The PDK used here is ASAP7 with modified .lib files: the timing, capacitance and power values were changed, while the .lef, .gds and wire RC files are unchanged. All results below are for the modified .lib, and differ from what the original PDK gives.

===== config.mk =====
export PLATFORM = asap7
export DESIGN_NAME = clk_div_multi_ch
export DESIGN_NICKNAME = d
export VERILOG_FILES = /design/src/rtl/clk_div_pkg.sv /design/src/rtl/clk_div_core.sv /design/src/rtl/clk_div_multi_ch.sv
export SDC_FILE = /design/constraint.sdc
export NUM_CORES = 1
export LEC_CHECK = 0
export BUFFER_PORTS_ARGS = -buffer_cell BUFx2_ASAP7_75t_R
export CORE_UTILIZATION = 41
export CORNER = WC
export DETAILED_ROUTE_END_ITERATION = 7
export PLACE_DENSITY_LB_ADDON = 0.25
export SLEW_MARGIN = 30
export SYNTH_ARGS = -nofsm -noshare
export SYNTH_HDL_FRONTEND = slang
export SYNTH_SLANG_ARGS = --single-unit
export WC_NLDM_LIB_FILES = /design/modified/asap7sc7p5t_AO_RVT_SS_nldm_211120.lib /design/modified/asap7sc7p5t_INVBUF_RVT_SS_nldm_220122.lib /design/modified/asap7sc7p5t_OA_RVT_SS_nldm_211120.lib /design/modified/asap7sc7p5t_SIMPLE_RVT_SS_nldm_211120.lib /design/modified/asap7sc7p5t_SEQ_RVT_SS_nldm_220123.lib

===== constraint.sdc =====
# times in ps, capacitances in fF
create_clock -name i_ref_clk -period 330 [get_ports i_ref_clk]
set_input_delay 0 -clock i_ref_clk [delete_from_list [all_inputs] [get_ports i_ref_clk]]
set_output_delay 0 -clock i_ref_clk [all_outputs]
set_load 1 [all_outputs]

===== src/rtl/clk_div_pkg.sv =====
// Shared types and constants for the multi-channel integer clock divider.
package clk_div_pkg;
    typedef enum logic [1:0] {
        IDLE = 2'd0,
        HIGH = 2'd1,
        LOW  = 2'd2
    } div_state_t;

    localparam int MIN_DIV = 2;
endpackage


===== src/rtl/clk_div_core.sv =====
// One divider channel: phase FSM, phase counter, shadow ratio and glitch-free bypass mux.
module clk_div_core
    import clk_div_pkg::*;
#(
    parameter int W = 8
) (
    input  logic         ref_clk,
    input  logic         rst_n,
    input  logic         div_en,
    input  logic [W-1:0] div_ratio,
    output logic         div_clk,
    output logic         div_tick,
    output logic [W-1:0] ratio_act
);
    localparam logic [W-1:0] MIN_W = W'(MIN_DIV);

    div_state_t   state_q, state_d;
    logic [W-1:0] cnt_q, cnt_d;
    logic [W-1:0] ratio_q, ratio_d;
    logic         clk_q, clk_d;
    logic         tick_q, tick_d;
    logic         bypass_sel;
    logic [W-1:0] half_hi, half_lo;
    logic         start_ok;

    // Odd ratios put the extra cycle in the low phase.
    assign half_hi  = ratio_q >> 1;
    assign half_lo  = ratio_q - half_hi;
    assign start_ok = div_en && (div_ratio >= MIN_W);

    always_ff @(posedge ref_clk or negedge rst_n) begin
        if (!rst_n) begin
            state_q <= IDLE;
            cnt_q   <= '0;
            ratio_q <= '0;
            clk_q   <= 1'b0;
            tick_q  <= 1'b0;
        end else begin
            state_q <= state_d;
            cnt_q   <= cnt_d;
            ratio_q <= ratio_d;
            clk_q   <= clk_d;
            tick_q  <= tick_d;
        end
    end

    always_comb begin
        state_d = state_q;
        cnt_d   = cnt_q;
        ratio_d = ratio_q;
        clk_d   = clk_q;
        tick_d  = 1'b0;
        case (state_q)
            IDLE: begin
                ratio_d = div_ratio;
                cnt_d   = '0;
                clk_d   = 1'b0;
                if (start_ok) begin
                    state_d = HIGH;
                    clk_d   = 1'b1;
                    tick_d  = 1'b1;
                end
            end
            HIGH: begin
                clk_d = 1'b1;
                if (cnt_q == half_hi - 1'b1) begin
                    state_d = LOW;
                    cnt_d   = '0;
                    clk_d   = 1'b0;
                end else begin
                    cnt_d = cnt_q + 1'b1;
                end
            end
            LOW: begin
                clk_d = 1'b0;
                if (cnt_q == half_lo - 1'b1) begin
                    // Period boundary: the only point where enable and ratio are honoured.
                    cnt_d = '0;
                    if (start_ok) begin
                        ratio_d = div_ratio;
                        state_d = HIGH;
                        clk_d   = 1'b1;
                        tick_d  = 1'b1;
                    end else begin
                        state_d = IDLE;
                    end
                end else begin
                    cnt_d = cnt_q + 1'b1;
                end
            end
            default: begin
                state_d = IDLE;
                cnt_d   = '0;
                clk_d   = 1'b0;
            end
        endcase
    end

    // Select changes only while ref_clk is low, so the mux cannot produce a runt pulse.
    always_ff @(negedge ref_clk or negedge rst_n) begin
        if (!rst_n) bypass_sel <= 1'b0;
        else        bypass_sel <= (state_q == IDLE) && div_en && (ratio_q < MIN_W);
    end

    assign div_clk   = bypass_sel ? ref_clk : clk_q;
    assign div_tick  = tick_q;
    assign ratio_act = ratio_q;
endmodule


===== src/rtl/clk_div_multi_ch.sv =====
// NUM_CH independent integer clock dividers sharing one reference clock.
module clk_div_multi_ch
    import clk_div_pkg::*;
#(
    parameter int DIV_RATIO_WIDTH = 8,
    parameter int NUM_CH          = 2
) (
    input  logic                              i_ref_clk,
    input  logic                              i_rst_n,
    input  logic [NUM_CH-1:0]                 i_div_en,
    input  logic [NUM_CH*DIV_RATIO_WIDTH-1:0] i_div_ratio,
    output logic [NUM_CH-1:0]                 o_div_clk,
    output logic [NUM_CH-1:0]                 o_div_tick,
    output logic [NUM_CH*DIV_RATIO_WIDTH-1:0] o_ratio_act
);
    for (genvar k = 0; k < NUM_CH; k++) begin : g_ch
        clk_div_core #(
            .W (DIV_RATIO_WIDTH)
        ) u_core (
            .ref_clk   (i_ref_clk),
            .rst_n     (i_rst_n),
            .div_en    (i_div_en[k]),
            .div_ratio (i_div_ratio[k*DIV_RATIO_WIDTH +: DIV_RATIO_WIDTH]),
            .div_clk   (o_div_clk[k]),
            .div_tick  (o_div_tick[k]),
            .ratio_act (o_ratio_act[k*DIV_RATIO_WIDTH +: DIV_RATIO_WIDTH])
        );
    end
endmodule


===== asap7_excerpts/config.mk =====
# From asap7/config.mk (excerpt)
# The design's config.mk overrides what is set with ?=.
export DONT_USE_CELLS          = *x1p*_ASAP7* *xp*_ASAP7*
export DONT_USE_CELLS          += SDF* ICG*
export PLACE_DENSITY ?= 0.60
export MIN_ROUTING_LAYER       ?= M2
export MIN_CLK_ROUTING_LAYER   ?= M4
export MAX_ROUTING_LAYER       ?= M7

===== asap7_excerpts/tech.lef =====
# From asap7/lef/asap7_tech_1x_201209.lef (excerpt)
LAYER M1
  TYPE ROUTING ;
  DIRECTION VERTICAL ;
  PITCH 0.036 ;
  WIDTH 0.018 ;
END M1
LAYER M2
  TYPE ROUTING ;
  DIRECTION HORIZONTAL ;
  WIDTH 0.018 ;
  PITCH 0.045 0.036 ;
END M2
LAYER M3
  TYPE ROUTING ;
  DIRECTION VERTICAL ;
  PITCH 0.036 ;
  WIDTH 0.018 ;
END M3
LAYER M4
  TYPE ROUTING ;
  DIRECTION HORIZONTAL ;
  PITCH 0.048 ;
  WIDTH 0.024 ;
END M4
LAYER M5
  TYPE ROUTING ;
  DIRECTION VERTICAL ;
  PITCH 0.048 ;
  WIDTH 0.024 ;
END M5
LAYER M6
  TYPE ROUTING ;
  DIRECTION HORIZONTAL ;
  PITCH 0.064 ;
  WIDTH 0.032 ;
END M6
LAYER M7
  TYPE ROUTING ;
  DIRECTION VERTICAL ;
  PITCH 0.064 ;
  WIDTH 0.032 ;
  TYPE ROUTING ;
  DIRECTION VERTICAL ;
END M7
# From asap7/lef/asap7sc7p5t_28_R_1x_220121a.lef (excerpt)
SITE asap7sc7p5t
  CLASS CORE ;
  SIZE 0.054 BY 0.270 ;
END asap7sc7p5t

===== asap7_excerpts/setRC.tcl =====
# From asap7/setRC.tcl (excerpt)
# Resistance in kohm and capacitance in fF, per um of wire. Final timing uses extracted values instead.
set_layer_rc -layer M2 -resistance 4.62311E-02 -capacitance 1.84542E-01
set_layer_rc -layer M3 -resistance 3.63251E-02 -capacitance 1.53955E-01
set_layer_rc -layer M4 -resistance 2.03083E-02 -capacitance 1.89434E-01
set_layer_rc -layer M5 -resistance 1.93005E-02 -capacitance 1.71593E-01
set_layer_rc -layer M6 -resistance 1.18619E-02 -capacitance 1.76146E-01
set_layer_rc -layer M7 -resistance 1.25311E-02 -capacitance 1.47030E-01
set_wire_rc -signal -resistance 3.23151E-02 -capacitance 1.73323E-01
set_wire_rc -clock -resistance 5.13971E-02 -capacitance 1.44549E-01

===== asap7_excerpts/modified/cells.lib =====
/* modified .lib: these are not the original PDK's values */
/* Excerpt of the modified library that the flow read. It holds, for a selection of cell families,
   the type with the most total area after synthesis of the first run. The tables are samples, cut
   to their first index points. All files have the units and conditions of the first. Everything
   else is left out. */
/* /design/modified/asap7sc7p5t_AO_RVT_SS_nldm_211120.lib (modified) */
library (asap7sc7p5t_AO_RVT_SS_nldm_211120) {
  delay_model : table_lookup;
  capacitive_load_unit (1,ff);
  leakage_power_unit : "1pW";
  time_unit : "1ps";
  voltage_unit : "1V";
  input_threshold_pct_fall : 50;
  input_threshold_pct_rise : 50;
  nom_voltage : 0.63;
  output_threshold_pct_fall : 50;
  output_threshold_pct_rise : 50;
  slew_lower_threshold_pct_fall : 10;
  slew_lower_threshold_pct_rise : 10;
  slew_upper_threshold_pct_fall : 90;
  slew_upper_threshold_pct_rise : 90;
  lu_table_template (delay_template_7x7_x1) {
    variable_1 : input_net_transition;
    variable_2 : total_output_net_capacitance;
  }
  cell (AO21x1_ASAP7_75t_R) {
    area : 0.08748;
    leakage_power () {
      value : 909.475;
    }
    pin (Y) {
      direction : output;
      function : "(A1 * A2) + (B)";
      timing () {
        related_pin : "A1";
        timing_sense : positive_unate;
        timing_type : combinational;
        cell_rise (delay_template_7x7_x1) {
          index_1 ("5, 10");
          index_2 ("0.72, 1.44, 2.88");
          values ( \
            "13.9823, 16.9577, 22.4394", \
            "14.6978, 17.675, 23.1559" \
          );
        }
      }
    }
    pin (A1) {
      direction : input;
      capacitance : 0.725453;
    }
    pin (A2) {
      direction : input;
      capacitance : 0.744835;
    }
    pin (B) {
      direction : input;
      capacitance : 0.746089;
    }
  }
}
/* /design/modified/asap7sc7p5t_INVBUF_RVT_SS_nldm_220122.lib (modified) */
library (asap7sc7p5t_INVBUF_RVT_SS_nldm_211120) {
  lu_table_template (delay_template_7x7_x1) {
    variable_1 : input_net_transition;
    variable_2 : total_output_net_capacitance;
  }
  cell (BUFx2_ASAP7_75t_R) {
    area : 0.0729;
    leakage_power () {
      value : 792.078;
    }
    pin (Y) {
      direction : output;
      function : "A";
      timing () {
        related_pin : "A";
        timing_sense : positive_unate;
        timing_type : combinational;
        cell_rise (delay_template_7x7_x1) {
          index_1 ("5, 10");
          index_2 ("1.44, 2.88, 5.76");
          values ( \
            "13.1798, 16.0406, 21.2573", \
            "14.2043, 17.0778, 22.2409" \
          );
        }
      }
    }
    pin (A) {
      direction : input;
      capacitance : 0.6078;
    }
  }
  cell (INVx1_ASAP7_75t_R) {
    area : 0.04374;
    leakage_power () {
      value : 254.577;
    }
    pin (Y) {
      direction : output;
      function : "!A";
      timing () {
        related_pin : "A";
        timing_sense : negative_unate;
        timing_type : combinational;
        cell_rise (delay_template_7x7_x1) {
          index_1 ("5, 10");
          index_2 ("0.72, 1.44, 2.88");
          values ( \
            "7.15394, 10.5288, 17.1927", \
            "8.42796, 11.8261, 18.4976" \
          );
        }
      }
    }
    pin (A) {
      direction : input;
      capacitance : 0.54404;
    }
  }
}
/* /design/modified/asap7sc7p5t_OA_RVT_SS_nldm_211120.lib (modified) */
library (asap7sc7p5t_OA_RVT_SS_nldm_211120) {
  lu_table_template (delay_template_7x7_x1) {
    variable_1 : input_net_transition;
    variable_2 : total_output_net_capacitance;
  }
  power_lut_template (power_template_7x7_x1) {
    variable_1 : input_transition_time;
    variable_2 : total_output_net_capacitance;
  }
  cell (OA21x2_ASAP7_75t_R) {
    area : 0.10206;
    leakage_power () {
      value : 1447.49;
    }
    pin (Y) {
      direction : output;
      function : "(A1 * B) + (A2 * B)";
      timing () {
        related_pin : "A1";
        timing_sense : positive_unate;
        timing_type : combinational;
        cell_rise (delay_template_7x7_x1) {
          index_1 ("5, 10");
          index_2 ("1.44, 2.88");
          values ( \
            "16.3065, 19.4397", \
            "17.1333, 20.2708" \
          );
        }
      }
      internal_power () {
        related_pin : "B";
        when : "(!A1 * A2)";
        rise_power (power_template_7x7_x1) {
          index_1 ("5, 10, 20");
          index_2 ("1.44, 2.88, 5.76");
          values ( \
            "0.141784, 0.148012, 0.153815", \
            "0.1398, 0.145809, 0.151712", \
            "0.136449, 0.141891, 0.147785" \
          );
        }
      }
    }
    pin (A1) {
      direction : input;
      capacitance : 0.692557;
    }
    pin (A2) {
      direction : input;
      capacitance : 0.732947;
    }
    pin (B) {
      direction : input;
      capacitance : 0.717671;
    }
  }
}
/* /design/modified/asap7sc7p5t_SIMPLE_RVT_SS_nldm_211120.lib (modified) */
library (asap7sc7p5t_SIMPLE_RVT_SS_nldm_211120) {
  lu_table_template (delay_template_7x7_x1) {
    variable_1 : input_net_transition;
    variable_2 : total_output_net_capacitance;
  }
  power_lut_template (power_template_7x7_x1) {
    variable_1 : input_transition_time;
    variable_2 : total_output_net_capacitance;
  }
  cell (AND2x2_ASAP7_75t_R) {
    area : 0.08748;
    leakage_power () {
      value : 1038.89;
    }
    pin (Y) {
      direction : output;
      function : "(A * B)";
      timing () {
        related_pin : "A";
        timing_sense : positive_unate;
        timing_type : combinational;
        cell_rise (delay_template_7x7_x1) {
          index_1 ("5, 10, 20");
          index_2 ("1.44, 2.88");
          values ( \
            "19.8321, 23.8087", \
            "20.8315, 24.8061", \
            "22.6675, 26.6297" \
          );
        }
      }
    }
    pin (A) {
      direction : input;
      capacitance : 0.501196;
    }
    pin (B) {
      direction : input;
      capacitance : 0.549235;
    }
  }
  cell (NAND2x1_ASAP7_75t_R) {
    area : 0.08748;
    leakage_power () {
      value : 438.557;
    }
    pin (Y) {
      direction : output;
      function : "(!A) + (!B)";
      timing () {
        related_pin : "A";
        timing_sense : negative_unate;
        timing_type : combinational;
        cell_rise (delay_template_7x7_x1) {
          index_1 ("5, 10");
          index_2 ("0.72, 1.44, 2.88");
          values ( \
            "8.00099, 10.538, 15.5051", \
            "8.87983, 11.4386, 16.4263" \
          );
        }
      }
    }
    pin (A) {
      direction : input;
      capacitance : 1.05438;
    }
    pin (B) {
      direction : input;
      capacitance : 1.05387;
    }
  }
  cell (NOR2x1_ASAP7_75t_R) {
    area : 0.08748;
    leakage_power () {
      value : 595.113;
    }
    pin (Y) {
      direction : output;
      function : "(!A * !B)";
      timing () {
        related_pin : "A";
        timing_sense : negative_unate;
        timing_type : combinational;
        cell_rise (delay_template_7x7_x1) {
          index_1 ("5, 10");
          index_2 ("0.72, 1.44, 2.88");
          values ( \
            "9.06405, 12.0866, 18.0658", \
            "10.1249, 13.1699, 19.1736" \
          );
        }
      }
    }
    pin (A) {
      direction : input;
      capacitance : 0.959009;
    }
    pin (B) {
      direction : input;
      capacitance : 0.974767;
    }
  }
  cell (OR3x1_ASAP7_75t_R) {
    area : 0.08748;
    leakage_power () {
      value : 672.974;
    }
    pin (Y) {
      direction : output;
      function : "(A) + (B) + (C)";
      timing () {
        related_pin : "A";
        timing_sense : positive_unate;
        timing_type : combinational;
        cell_rise (delay_template_7x7_x1) {
          index_1 ("5, 10, 20");
          index_2 ("0.72, 1.44");
          values ( \
            "17.5182, 21.9562", \
            "19.1064, 23.5662", \
            "22.2735, 26.7097" \
          );
        }
      }
    }
    pin (A) {
      direction : input;
      capacitance : 0.746883;
    }
    pin (B) {
      direction : input;
      capacitance : 0.694828;
    }
    pin (C) {
      direction : input;
      capacitance : 0.695537;
    }
  }
  cell (TIEHIx1_ASAP7_75t_R) {
    area : 0.04374;
    leakage_power () {
      value : 0.428838;
    }
    pin (H) {
      direction : output;
      function : "1";
    }
  }
  cell (XNOR2x2_ASAP7_75t_R) {
    area : 0.16038;
    leakage_power () {
      value : 1902.38;
    }
    pin (Y) {
      direction : output;
      function : "(A * B) + (!A * !B)";
      timing () {
        related_pin : "A";
        timing_sense : positive_unate;
        timing_type : combinational;
        when : "B";
        cell_rise (delay_template_7x7_x1) {
          index_1 ("5, 10");
          index_2 ("1.44, 2.88");
          values ( \
            "24.8139, 29.3934", \
            "25.8437, 30.4248" \
          );
        }
      }
      internal_power () {
        related_pin : "B";
        when : "!A";
        rise_power (power_template_7x7_x1) {
          index_1 ("5, 10");
          index_2 ("1.44, 2.88");
          values ( \
            "0.413701, 0.419603", \
            "0.409915, 0.415693" \
          );
        }
      }
    }
    pin (A) {
      direction : input;
      capacitance : 0.893169;
    }
    pin (B) {
      direction : input;
      capacitance : 0.850203;
    }
  }
}
/* /design/modified/asap7sc7p5t_SEQ_RVT_SS_nldm_220123.lib (modified) */
library (asap7sc7p5t_SEQ_RVT_SS_nldm_220123) {
  lu_table_template (delay_template_7x7) {
    variable_1 : input_net_transition;
    variable_2 : total_output_net_capacitance;
  }
  power_lut_template (passive_power_template_7x1) {
    variable_1 : input_transition_time;
  }
  cell (DFFASRHQNx1_ASAP7_75t_R) {
    area : 0.37908;
    leakage_power () {
      value : 1801.98;
    }
    pin (QN) {
      direction : output;
      function : "IQN";
      timing () {
        related_pin : "CLK";
        timing_sense : non_unate;
        timing_type : rising_edge;
        cell_rise (delay_template_7x7) {
          index_1 ("5, 10, 20");
          index_2 ("0.72, 1.44");
          values ( \
            "67.87, 75.1877", \
            "69.5278, 76.8587", \
            "72.8743, 80.2122" \
          );
        }
      }
    }
    pin (CLK) {
      direction : input;
      capacitance : 0.525118;
      internal_power () {
        when : "(!D * !RESETN * !SETN * !QN)";
        rise_power (passive_power_template_7x1) {
          index_1 ("5, 10");
          values ( \
            "0.248354, 0.246514" \
          );
        }
      }
    }
    pin (D) {
      direction : input;
      capacitance : 0.638651;
    }
    pin (RESETN) {
      direction : input;
      capacitance : 0.85187;
    }
    pin (SETN) {
      direction : input;
      capacitance : 1.24196;
    }
    ff (IQN,IQNN) {
      clear : "!SETN";
      clocked_on : "CLK";
      next_state : "!D";
      preset : "!RESETN";
    }
  }
}

# results with the modified .lib
# The excerpt's cells in the synthesized netlist of the first run
[synth_cells_by_type]
columns = ["cell", "n", "area_um2"]
rows = [
  ["DFFASRHQNx1", 42, 15.921],
  ["XNOR2x2", 17, 2.726],
  ["OA21x2", 21, 2.143],
  ["AO21x1", 18, 1.575],
  ["AND2x2", 15, 1.312],
  ["INVx1", 28, 1.225],
  ["NAND2x1", 14, 1.225],
  ["OR3x1", 12, 1.050],
  ["BUFx2", 14, 1.021],
  ["NOR2x1", 10, 0.875],
  ["TIEHIx1", 1, 0.044],
  ["types not in the excerpt (31)", 113, 14.711],
  ["all cells", 305, 43.827],
]

# results with the modified .lib
==> run summary, run 1 <==
Filler Cells Inserted -> 504
global routing usage on M2 -> 0.197
kind of critical path -> register to register
failing checks -> negative setup slack
drt first pass iters -> 3
final core utilization -> 0.655
Synth top area share -> 0.363
status -> complete, but fails checks
Max-Cap Viols -> 0
total congestion overflow -> 0
GR peak layer -> M3
largest net degree at the start of global routing -> 28
Final Hold Viols -> 0
number of buffers added on ports -> 39
Slew @ Worst Pin -> 119 ps
Wirelength per Cell -> 1.77 um
slew margin rel. -> 0.628
vias in the first global route -> 3895
Global Route M4 Usage -> 0.0272
Ys Warns -> 1
Worst Setup End Kind -> register
DRT M2 WL -> 393 um
simple-gate area share of the yosys netlist -> 0.228
Syn Inst Count -> 305
DP Area -> 55.5 sq um
worst skew pair latency -> 66 ps
RSZ-0062 raised after global routing -> yes
peak fanout along the critical path -> 2
required time worst endpoint -> 204 ps
FF+latch area -> 15.9 sq um
Die Y-Extent -> 12.3 um
Cell Rows -> 37
Syn-to-layout area delta -> 53.3%
Max VDD drop -> 7.85 mV
Mapped Area -> 43.8 sq um
routed wl M3 -> 605 um
design area -> 67.2 sq um
I/O pin count -> 40
Area contributors post-synth -> DFFASRHQNx1 36%, XNOR2x2 6.2%, XOR2x2 6.2%
global-route total usage across every layer -> 0.0947
grt M3 use -> 0.205
Post-Layout Cell Count -> 644
share of layout cells above drive strength 1 -> 0.616
Setup WS post-layout -> -47.4 ps
# diodes -> 0
final setup TNS -> -856 ps
post-synthesis compound-gate area fraction -> 0.211
Synth area leader -> DFFASRHQNx1
core area -> 102 sq um
CTS tree -> done
Post-Syn Area per Cell -> 0.144 sq um
Pwr Density -> 19100 nW/um^2
routability cong. -> 0.531
Via-to-Cell Ratio -> 6.21
P_leak -> 358 nW
Routed WL -> 1.14 mm
Pwr Total -> 1.29 mW
Multi-input gate area -> 26.0 sq um
Hold WC Path Type -> input pin to register
clk slew on worst S/H paths -> 43 ps
dpl cells -> 520
sequential-to-total area share from yosys stat -> 0.363
crit path DAT -> 251 ps
M4 WL post-DR -> 96 um
DIE WIDTH -> 12.3 um
Synth Register Bits -> 42
Adder-Cell Fraction of Synth Area -> 0
via count -> 4001
clk_skew -> 11.8 ps
post-route ant nets -> 0
full die area -> 152 sq um
Slew Limit Fails -> 0
post-synth cell types -> 42
xor/xnor share of the synthesized area -> 0.124
largest family of logic cells by synthesized area -> simple AND/OR/NAND/NOR gates
first-pass GRT wire length -> 1.83 mm
Initial Utilization -> 0.428
hpwl dp -> 732 um
DR iter-0 viols -> 41
Setup crit start kind -> register
Setup-failing EPs final -> 42
# DRC -> 0
final net count -> 589
[through the flow]
stage	worst slack [ps]	hold WS [ps]
floorplan	-94.1	-25.4
detailed placement	-46.1	4.75
global route	-53.3	2.66
global placement	-43.6	3.61
finish	-47.4	5.58
CTS	-45.4	0.527
[where the power goes]
part | total [mW] | internal [mW] | switching [mW]
Combinational | 0.907 | 0.519 | 0.388
Clock | 0.167 | 0.109 | 0.0587
Sequential | 0.211 | 0.186 | 0.0246
[flip-flops by register name (all words and copies together) (netlist names)]
signal / flops
g_ch.u_core.clk_q: 2
g_ch.u_core.state_q: 4
g_ch.u_core.bypass_sel: 2
g_ch.u_core.div_tick: 2
g_ch.u_core.ratio_act: 16
g_ch.u_core.cnt_q: 16
[cell usage in the layout, fill, tap and decap left out, types with 3 or more instances in the layout]
cell / Yosys / routed
BUFx2: 14 / 198
DFFASRHQNx1: 42 / 42
TIEHIx1: 1 / 42
BUFx3: 0 / 30
INVx1: 28 / 28
OA21x2: 21 / 21
XOR2x2: 17 / 17
AO21x1: 18 / 17
XNOR2x2: 17 / 17
AND3x1: 14 / 13
NAND2x1: 14 / 13
OR3x1: 12 / 12
OAI21x1: 10 / 10
AND2x2: 15 / 10
NOR2x1: 10 / 10
BUFx6f: 2 / 9
AO22x2: 0 / 8
OA211x2: 7 / 7
AND5x2: 2 / 6
AND4x1: 7 / 5
AND2x4: 0 / 5
AOI21x1: 4 / 4
AOI211x1: 4 / 4
OR4x1: 4 / 4
INVx2: 3 / 3
AND4x2: 1 / 3
OR5x1: 3 / 3
[layout make-up]
class                           instances  share of cell area
Multi-Input combinational cell        212               0.387
Timing Repair Buffer                  227               0.263
Sequential cell                        42               0.237
Tap cell                               74              0.0321
Tie cell                               42              0.0273
Clock buffer                           13              0.0254
Inverter                               31              0.0219
Clock inverter                          3             0.00608
[routing by layer]
layer / vias to the layer above / part of all wire
M5: 0 / 0.040
M4: 41 / 0.084
M7: - / 0
M1: 1549 / -
M6: 0 / 0
M3: 212 / 0.53
M2: 2199 / 0.34
[worst paths after layout]
kind | to | startpoint | depth (start not counted) | slack, ps
min | g_ch[1].u_core.ratio_act[0]$_DFFE_PN0P_ | i_div_ratio[8] | 7 | 6
max | g_ch[0].u_core.bypass_sel$_DFF_NN0_ | g_ch[0].u_core.ratio_act[2]$_DFFE_PN0P_ | 3 | -47
max reg2reg | g_ch[0].u_core.bypass_sel$_DFF_NN0_ | g_ch[0].u_core.ratio_act[2]$_DFFE_PN0P_ | 3 | -47
max in group asynchronous | g_ch[0].u_core.bypass_sel$_DFF_NN0_ | i_rst_n | 4 | 196
min in group asynchronous | g_ch[1].u_core.cnt_q[1]$_DFF_PN0_ | i_rst_n | 7 | 7
min reg2reg | g_ch[0].u_core.ratio_act[0]$_DFFE_PN0P_ | g_ch[0].u_core.ratio_act[0]$_DFFE_PN0P_ | 3 | 90
[repair_timing]
action | in CTS | in global routing
hold endpoints to repair | 60 | 1
hold buffers | 81 | 1
setup buffers | 10 | 21
setup endpoints to repair | 43 | 44
gates resized for setup | 25 | 27
pin swaps | 36 | 30
[cell usage after synthesis, drive strengths merged]
master	instances
AND2	15
AND3	14
AND4	8
AND5	8
AO21	19
AO22	8
AO221	1
AO32	1
AOI21	4
AOI211	4
AOI22	2
AOI221	1
BUF	18
DFFASRHQN	42
INV	32
NAND2	14
NAND3	3
NOR2	11
NOR3	1
OA21	21
OA211	7
OA222	1
OAI21	10
OAI22	2
OR2	4
OR3	12
OR4	4
OR5	3
TIEHI	1
XNOR2	17
XOR2	17
[critical path: stages (launching register included)]
cell and delay [ps]:
DFFASRHQNx1 87, AND3x1 33, AND3x1 30, AND5x1 41
[logic make-up after synthesis]
group | Yosys count
AO/OA/AOI/OAI | 81
XOR/XNOR | 34
buffers and inverters | 50
flip-flops | 42
other | 1
AND/OR/NAND/NOR | 97
(Power assumes the default switching activity.)
==> inputs of run 2 (changes only) <==
CORE_MARGIN = 1.5   (was unset)
CORE_UTILIZATION = 45   (was 41)
# results with the modified .lib
==> run 2 against run 1 <==
Effect of this change:
- the run still ends with negative setup slack unresolved
- combinational power is 7.4% lower
- critical endpoint unchanged
- via count is 0.77% lower
- clock power is 23% lower
- first-iteration DRC count grew to 2.5 times the previous value
- largest cell class unchanged
- critical path type unchanged
==> run summary, run 2 (synthesized netlist as in run 1, its figures left out) <==
status -> complete, but fails checks
failing checks -> negative setup slack
core area -> 95.5 sq um
post-route ant nets -> 0
P_leak -> 327 nW
Filler Cells Inserted -> 503
DR iter-0 viols -> 104
Initial Utilization -> 0.459
M4 WL post-DR -> 101 um
DP Area -> 55.1 sq um
Max-Cap Viols -> 0
first-pass GRT wire length -> 1.78 mm
Pwr Density -> 18400 nW/um^2
Worst Setup End Kind -> register
slew margin rel. -> 0.603
routed wl M3 -> 568 um
total congestion overflow -> 0
crit path DAT -> 252 ps
I/O pin count -> 40
most frequent cells in the layout -> 190 x BUFx2, 42 x DFFASRHQNx1, 42 x TIEHIx1
Max VDD drop -> 6.18 mV
Cell Rows -> 36
drt first pass iters -> 4
largest net degree at the start of global routing -> 31
Slew @ Worst Pin -> 127 ps
vias in the first global route -> 3859
Setup WS post-layout -> -45.1 ps
full die area -> 166 sq um
DRT M2 WL -> 380 um
peak fanout along the critical path -> 2
Hold WC Path Type -> input pin to register
# DRC -> 0
kind of critical path -> register to register
Setup crit start kind -> register
worst skew pair latency -> 66 ps
design area -> 64.3 sq um
Setup-failing EPs final -> 44
Wirelength per Cell -> 1.78 um
final net count -> 569
CTS tree -> done
Routed WL -> 1.11 mm
routability cong. -> 0.536
clk_skew -> 13.0 ps
via count -> 3970
commonest non-fill, non-tap cell in the layout -> BUFx2
Via-to-Cell Ratio -> 6.38
global-route total usage across every layer -> 0.0833
Slew Limit Fails -> 0
# diodes -> 0
final core utilization -> 0.673
Final Hold Viols -> 0
Syn-to-layout area delta -> 46.6%
RSZ-0062 raised after global routing -> yes
share of layout cells above drive strength 1 -> 0.587
required time worst endpoint -> 207 ps
number of buffers added on ports -> 39
DIE WIDTH -> 12.9 um
clk slew on worst S/H paths -> 41 ps
Die Y-Extent -> 12.9 um
hpwl dp -> 719 um
run 2: cell count changes in the layout (fill, tap and decap cells not counted), sizes merged:
cell / change
AND5: +1
BUF: -22
INV: +2
CKINVDC: -1
run 2: final timing paths:
path	from	to	slack, ps	cells past startpoint
setup / recovery	g_ch[0].u_core.ratio_act[2]$_DFFE_PN0P_	g_ch[0].u_core.bypass_sel$_DFF_NN0_	-45	3
hold / removal	i_div_ratio[1]	g_ch[0].u_core.ratio_act[1]$_DFFE_PN0P_	4	6
setup reg to reg	g_ch[0].u_core.ratio_act[2]$_DFFE_PN0P_	g_ch[0].u_core.bypass_sel$_DFF_NN0_	-45	3
hold reg to reg	g_ch[0].u_core.ratio_act[0]$_DFFE_PN0P_	g_ch[0].u_core.ratio_act[0]$_DFFE_PN0P_	93	3
max in group asynchronous	i_rst_n	g_ch[1].u_core.bypass_sel$_DFF_NN0_	198	4
min in group asynchronous	i_rst_n	g_ch[1].u_core.state_q[0]$_DFFE_PN0P_	4	7
run 2: report_power, final:
part | internal, mW | leakage (nW) | total [mW] | switching, mW
clock | 0.0738 | 11.8 | 0.128 | 0.0541
sequential | 0.186 | 41.3 | 0.212 | 0.0252
combinational | 0.468 | 274 | 0.840 | 0.372
total | 0.728 | 327 | 1.18 | 0.451
run 2: per-stage QoR:
| stage | worst slack [ps] | TNS, ps | instances | total power [mW] | hold WS [ps] |
|---|---|---|---|---|---|
| floorplan | -94.1 | -619 | 346 | 0.795 | -25.4 |
| global placement | -45.2 | -571 | 514 | 0.975 | -0.601 |
| detailed placement | -49.2 | -648 | 514 | 0.982 | -0.143 |
| CTS | -43.2 | -730 | 618 | 1.16 | 0.421 |
| global route | -49.8 | -1138 | 622 | 1.22 | 2.58 |
| finish | -45.1 | -926 | 622 | 1.18 | 3.64 |
run 2: final cells by class:
type | count | area (sq um) | share of cell area
clock inverters | 4 | 0.219 | 0.00340
inverters | 31 | 1.46 | 0.0227
flip-flops and latches | 42 | 15.9 | 0.248
well taps | 72 | 2.10 | 0.0327
clock buffers | 12 | 1.27 | 0.0197
repair buffers | 206 | 15.7 | 0.245
tie cells | 42 | 1.84 | 0.0286
multi-input cells | 213 | 25.7 | 0.400
run 2: repair_timing:
| item | CTS | global route |
|---|---|---|
| hold buffers | 81 | 0 |
| endpoints found under the hold margin | 59 | 0 |
| cloned | 1 | 0 |
| endpoints found under the setup margin | 42 | 43 |
| gates resized for setup | 18 | 10 |
| setup buffers | 9 | 4 |
| pin swaps | 19 | 10 |
run 2: worst max-delay path, cell delays in order, from the launching register on:
cell and delay, ps:
DFFASRHQNx1 88, AND3x1 33, AND3x1 31, AND5x1 40
run 2: layer usage:
metal,up-vias,GRT usage,part of all wire
M4,61,0.0202,0.091
M7,-,0,0
M6,0,0,0
M3,260,0.179,0.51
M2,2137,0.172,0.34
M5,0,0.0329,0.052
M1,1512,-,-
==> inputs of run 3 (changes only) <==
CORE_UTILIZATION = 53   (was 45)
# results with the modified .lib
==> run 3 against run 2 <==
Effect of this change:
- the run still ends with negative setup slack unresolved
- sequential share of layout area about the same
- wire length up 5.0%
- die area is 12% lower
- flip-flop and latch count did not move
- critical endpoint unchanged
- non-clock buffer count decreased by 1
- clock skew shrank 0.26 ps
- final cell count decreased by 1.1%
- clock-buffer cell count down 1
- clock power down 30%
- sequential power barely moved
==> run summary, run 3 (synthesized netlist as in run 1, its figures left out) <==
Cell Rows -> 33
kind of critical path -> register to register
Max VDD drop -> 6.18 mV
first-pass GRT wire length -> 1.88 mm
routability cong. -> 0.551
Worst Hold Depth -> 6
Via-to-Cell Ratio -> 6.59
drt first pass iters -> 4
clk slew on worst S/H paths -> 39 ps
failing checks -> negative setup slack
Setup WS post-layout -> -46.7 ps
P_leak -> 330 nW
slew margin rel. -> 0.641
RSZ-0062 raised after global routing -> yes
core area -> 80.8 sq um
Final Hold Viols -> 0
Wirelength per Cell -> 1.89 um
full die area -> 146 sq um
most frequent cells in the layout -> 189 x BUFx2, 42 x DFFASRHQNx1, 42 x TIEHIx1
DIE WIDTH -> 12.1 um
Die Y-Extent -> 12.1 um
Slew @ Worst Pin -> 115 ps
I/O pin count -> 40
Initial Utilization -> 0.542
Worst Setup End Kind -> register
CTS tree -> done
worst skew pair latency -> 64 ps
Max-Cap Viols -> 0
Setup-failing EPs final -> 42
share of layout cells above drive strength 1 -> 0.585
Setup crit start kind -> register
global-route total usage across every layer -> 0.0995
total congestion overflow -> 0
clk_skew -> 12.7 ps
status -> complete, but fails checks
final setup TNS -> -900 ps
required time worst endpoint -> 201 ps
number of buffers added on ports -> 39
vias in the first global route -> 3861
# DRC -> 0
Hold WC Path Type -> input pin to register
commonest non-fill, non-tap cell in the layout -> BUFx2
# diodes -> 0
DR iter-0 viols -> 67
crit path DAT -> 247 ps
Routed WL -> 1.17 mm
via count -> 4050
Pwr Density -> 18400 nW/um^2
largest net degree at the start of global routing -> 27
Syn-to-layout area delta -> 46.4%
peak fanout along the critical path -> 2
hpwl dp -> 727 um
final net count -> 568
Worst R2R Path Depth -> 3
Slew Limit Fails -> 0
dpl ws -> -47.0 ps
post-route ant nets -> 0
## run 3: changes by cell type in the layout (fill, tap and decap cells not counted), sizes merged
cell and change:
BUF -2, INV +1
## run 3: area by class of cell
type                            count  area, sq um
Clock buffer                       11        0.831
Clock inverter                      5        0.233
Fill cell                         337         16.7
Inverter                           31         1.46
Multi-Input combinational cell    213         26.2
Sequential cell                    42         15.9
Tap cell                           66         1.92
Tie cell                           42         1.84
Timing Repair Buffer              205         15.8
## run 3: final timing paths
path | start | to | slack [ps]
setup reg to reg | g_ch[0].u_core.ratio_act[2]$_DFFE_PN0P_ | g_ch[0].u_core.bypass_sel$_DFF_NN0_ | -47
min in group asynchronous | i_rst_n | g_ch[1].u_core.cnt_q[1]$_DFF_PN0_ | 8
max in group asynchronous | i_rst_n | g_ch[1].u_core.bypass_sel$_DFF_NN0_ | 184
hold / removal | i_div_ratio[6] | g_ch[0].u_core.ratio_act[6]$_DFFE_PN0P_ | 0.7
setup / recovery | g_ch[0].u_core.ratio_act[2]$_DFFE_PN0P_ | g_ch[0].u_core.bypass_sel$_DFF_NN0_ | -47
hold reg to reg | g_ch[1].u_core.cnt_q[3]$_DFF_PN0_ | g_ch[1].u_core.cnt_q[4]$_DFF_PN0_ | 95
## run 3: power breakdown
group | leakage [nW] | total [mW] | switching, mW | internal (mW)
clock network | 7.52 | 0.0898 | 0.0503 | 0.0395
logic | 281 | 0.878 | 0.387 | 0.491
registers | 41.3 | 0.211 | 0.0248 | 0.187
total | 330 | 1.18 | 0.462 | 0.717
## run 3: metal layers
layer | vias to the layer above | track usage | wire, um | part of all wire
M1 | 1510 | - | - | -
M2 | 2167 | 0.207 | 378 | 0.32
M3 | 307 | 0.217 | 606 | 0.52
M4 | 66 | 0.0263 | 124 | 0.11
M5 | 0 | 0.0305 | 55 | 0.047
M6 | 0 | 0 | 0 | 0
M7 | - | 0 | 0 | 0
## run 3: timing repair
action | 4_1_cts | 5_1_grt
hold endpoints to repair | 58 | 1
cloned | 1 | 0
pin swaps | 17 | 17
setup endpoints to repair | 42 | 43
hold buffers | 73 | 1
gates resized for setup | 20 | 11
setup buffers | 11 | 4
## run 3: per-stage QoR
step | power, mW | hold WS [ps] | util | cells | instance area [sq um]
global route | 1.22 | 1.10 | 0.794 | 615 | 64.2
finish | 1.18 | 0.667 | 0.794 | 615 | 64.2
global placement | 0.985 | 3.90 | 0.685 | 512 | 55.4
floorplan | 0.795 | -25.4 | - | 346 | 46.1
CTS | 1.15 | 1.61 | 0.786 | 610 | 63.5
detailed placement | 0.994 | 4.27 | 0.685 | 512 | 55.4
## run 3: worst max-delay path: stages, from the launching register on
cell and delay [ps]:
DFFASRHQNx1 85, AND3x1 32, AND3x1 30, AND5x1 41
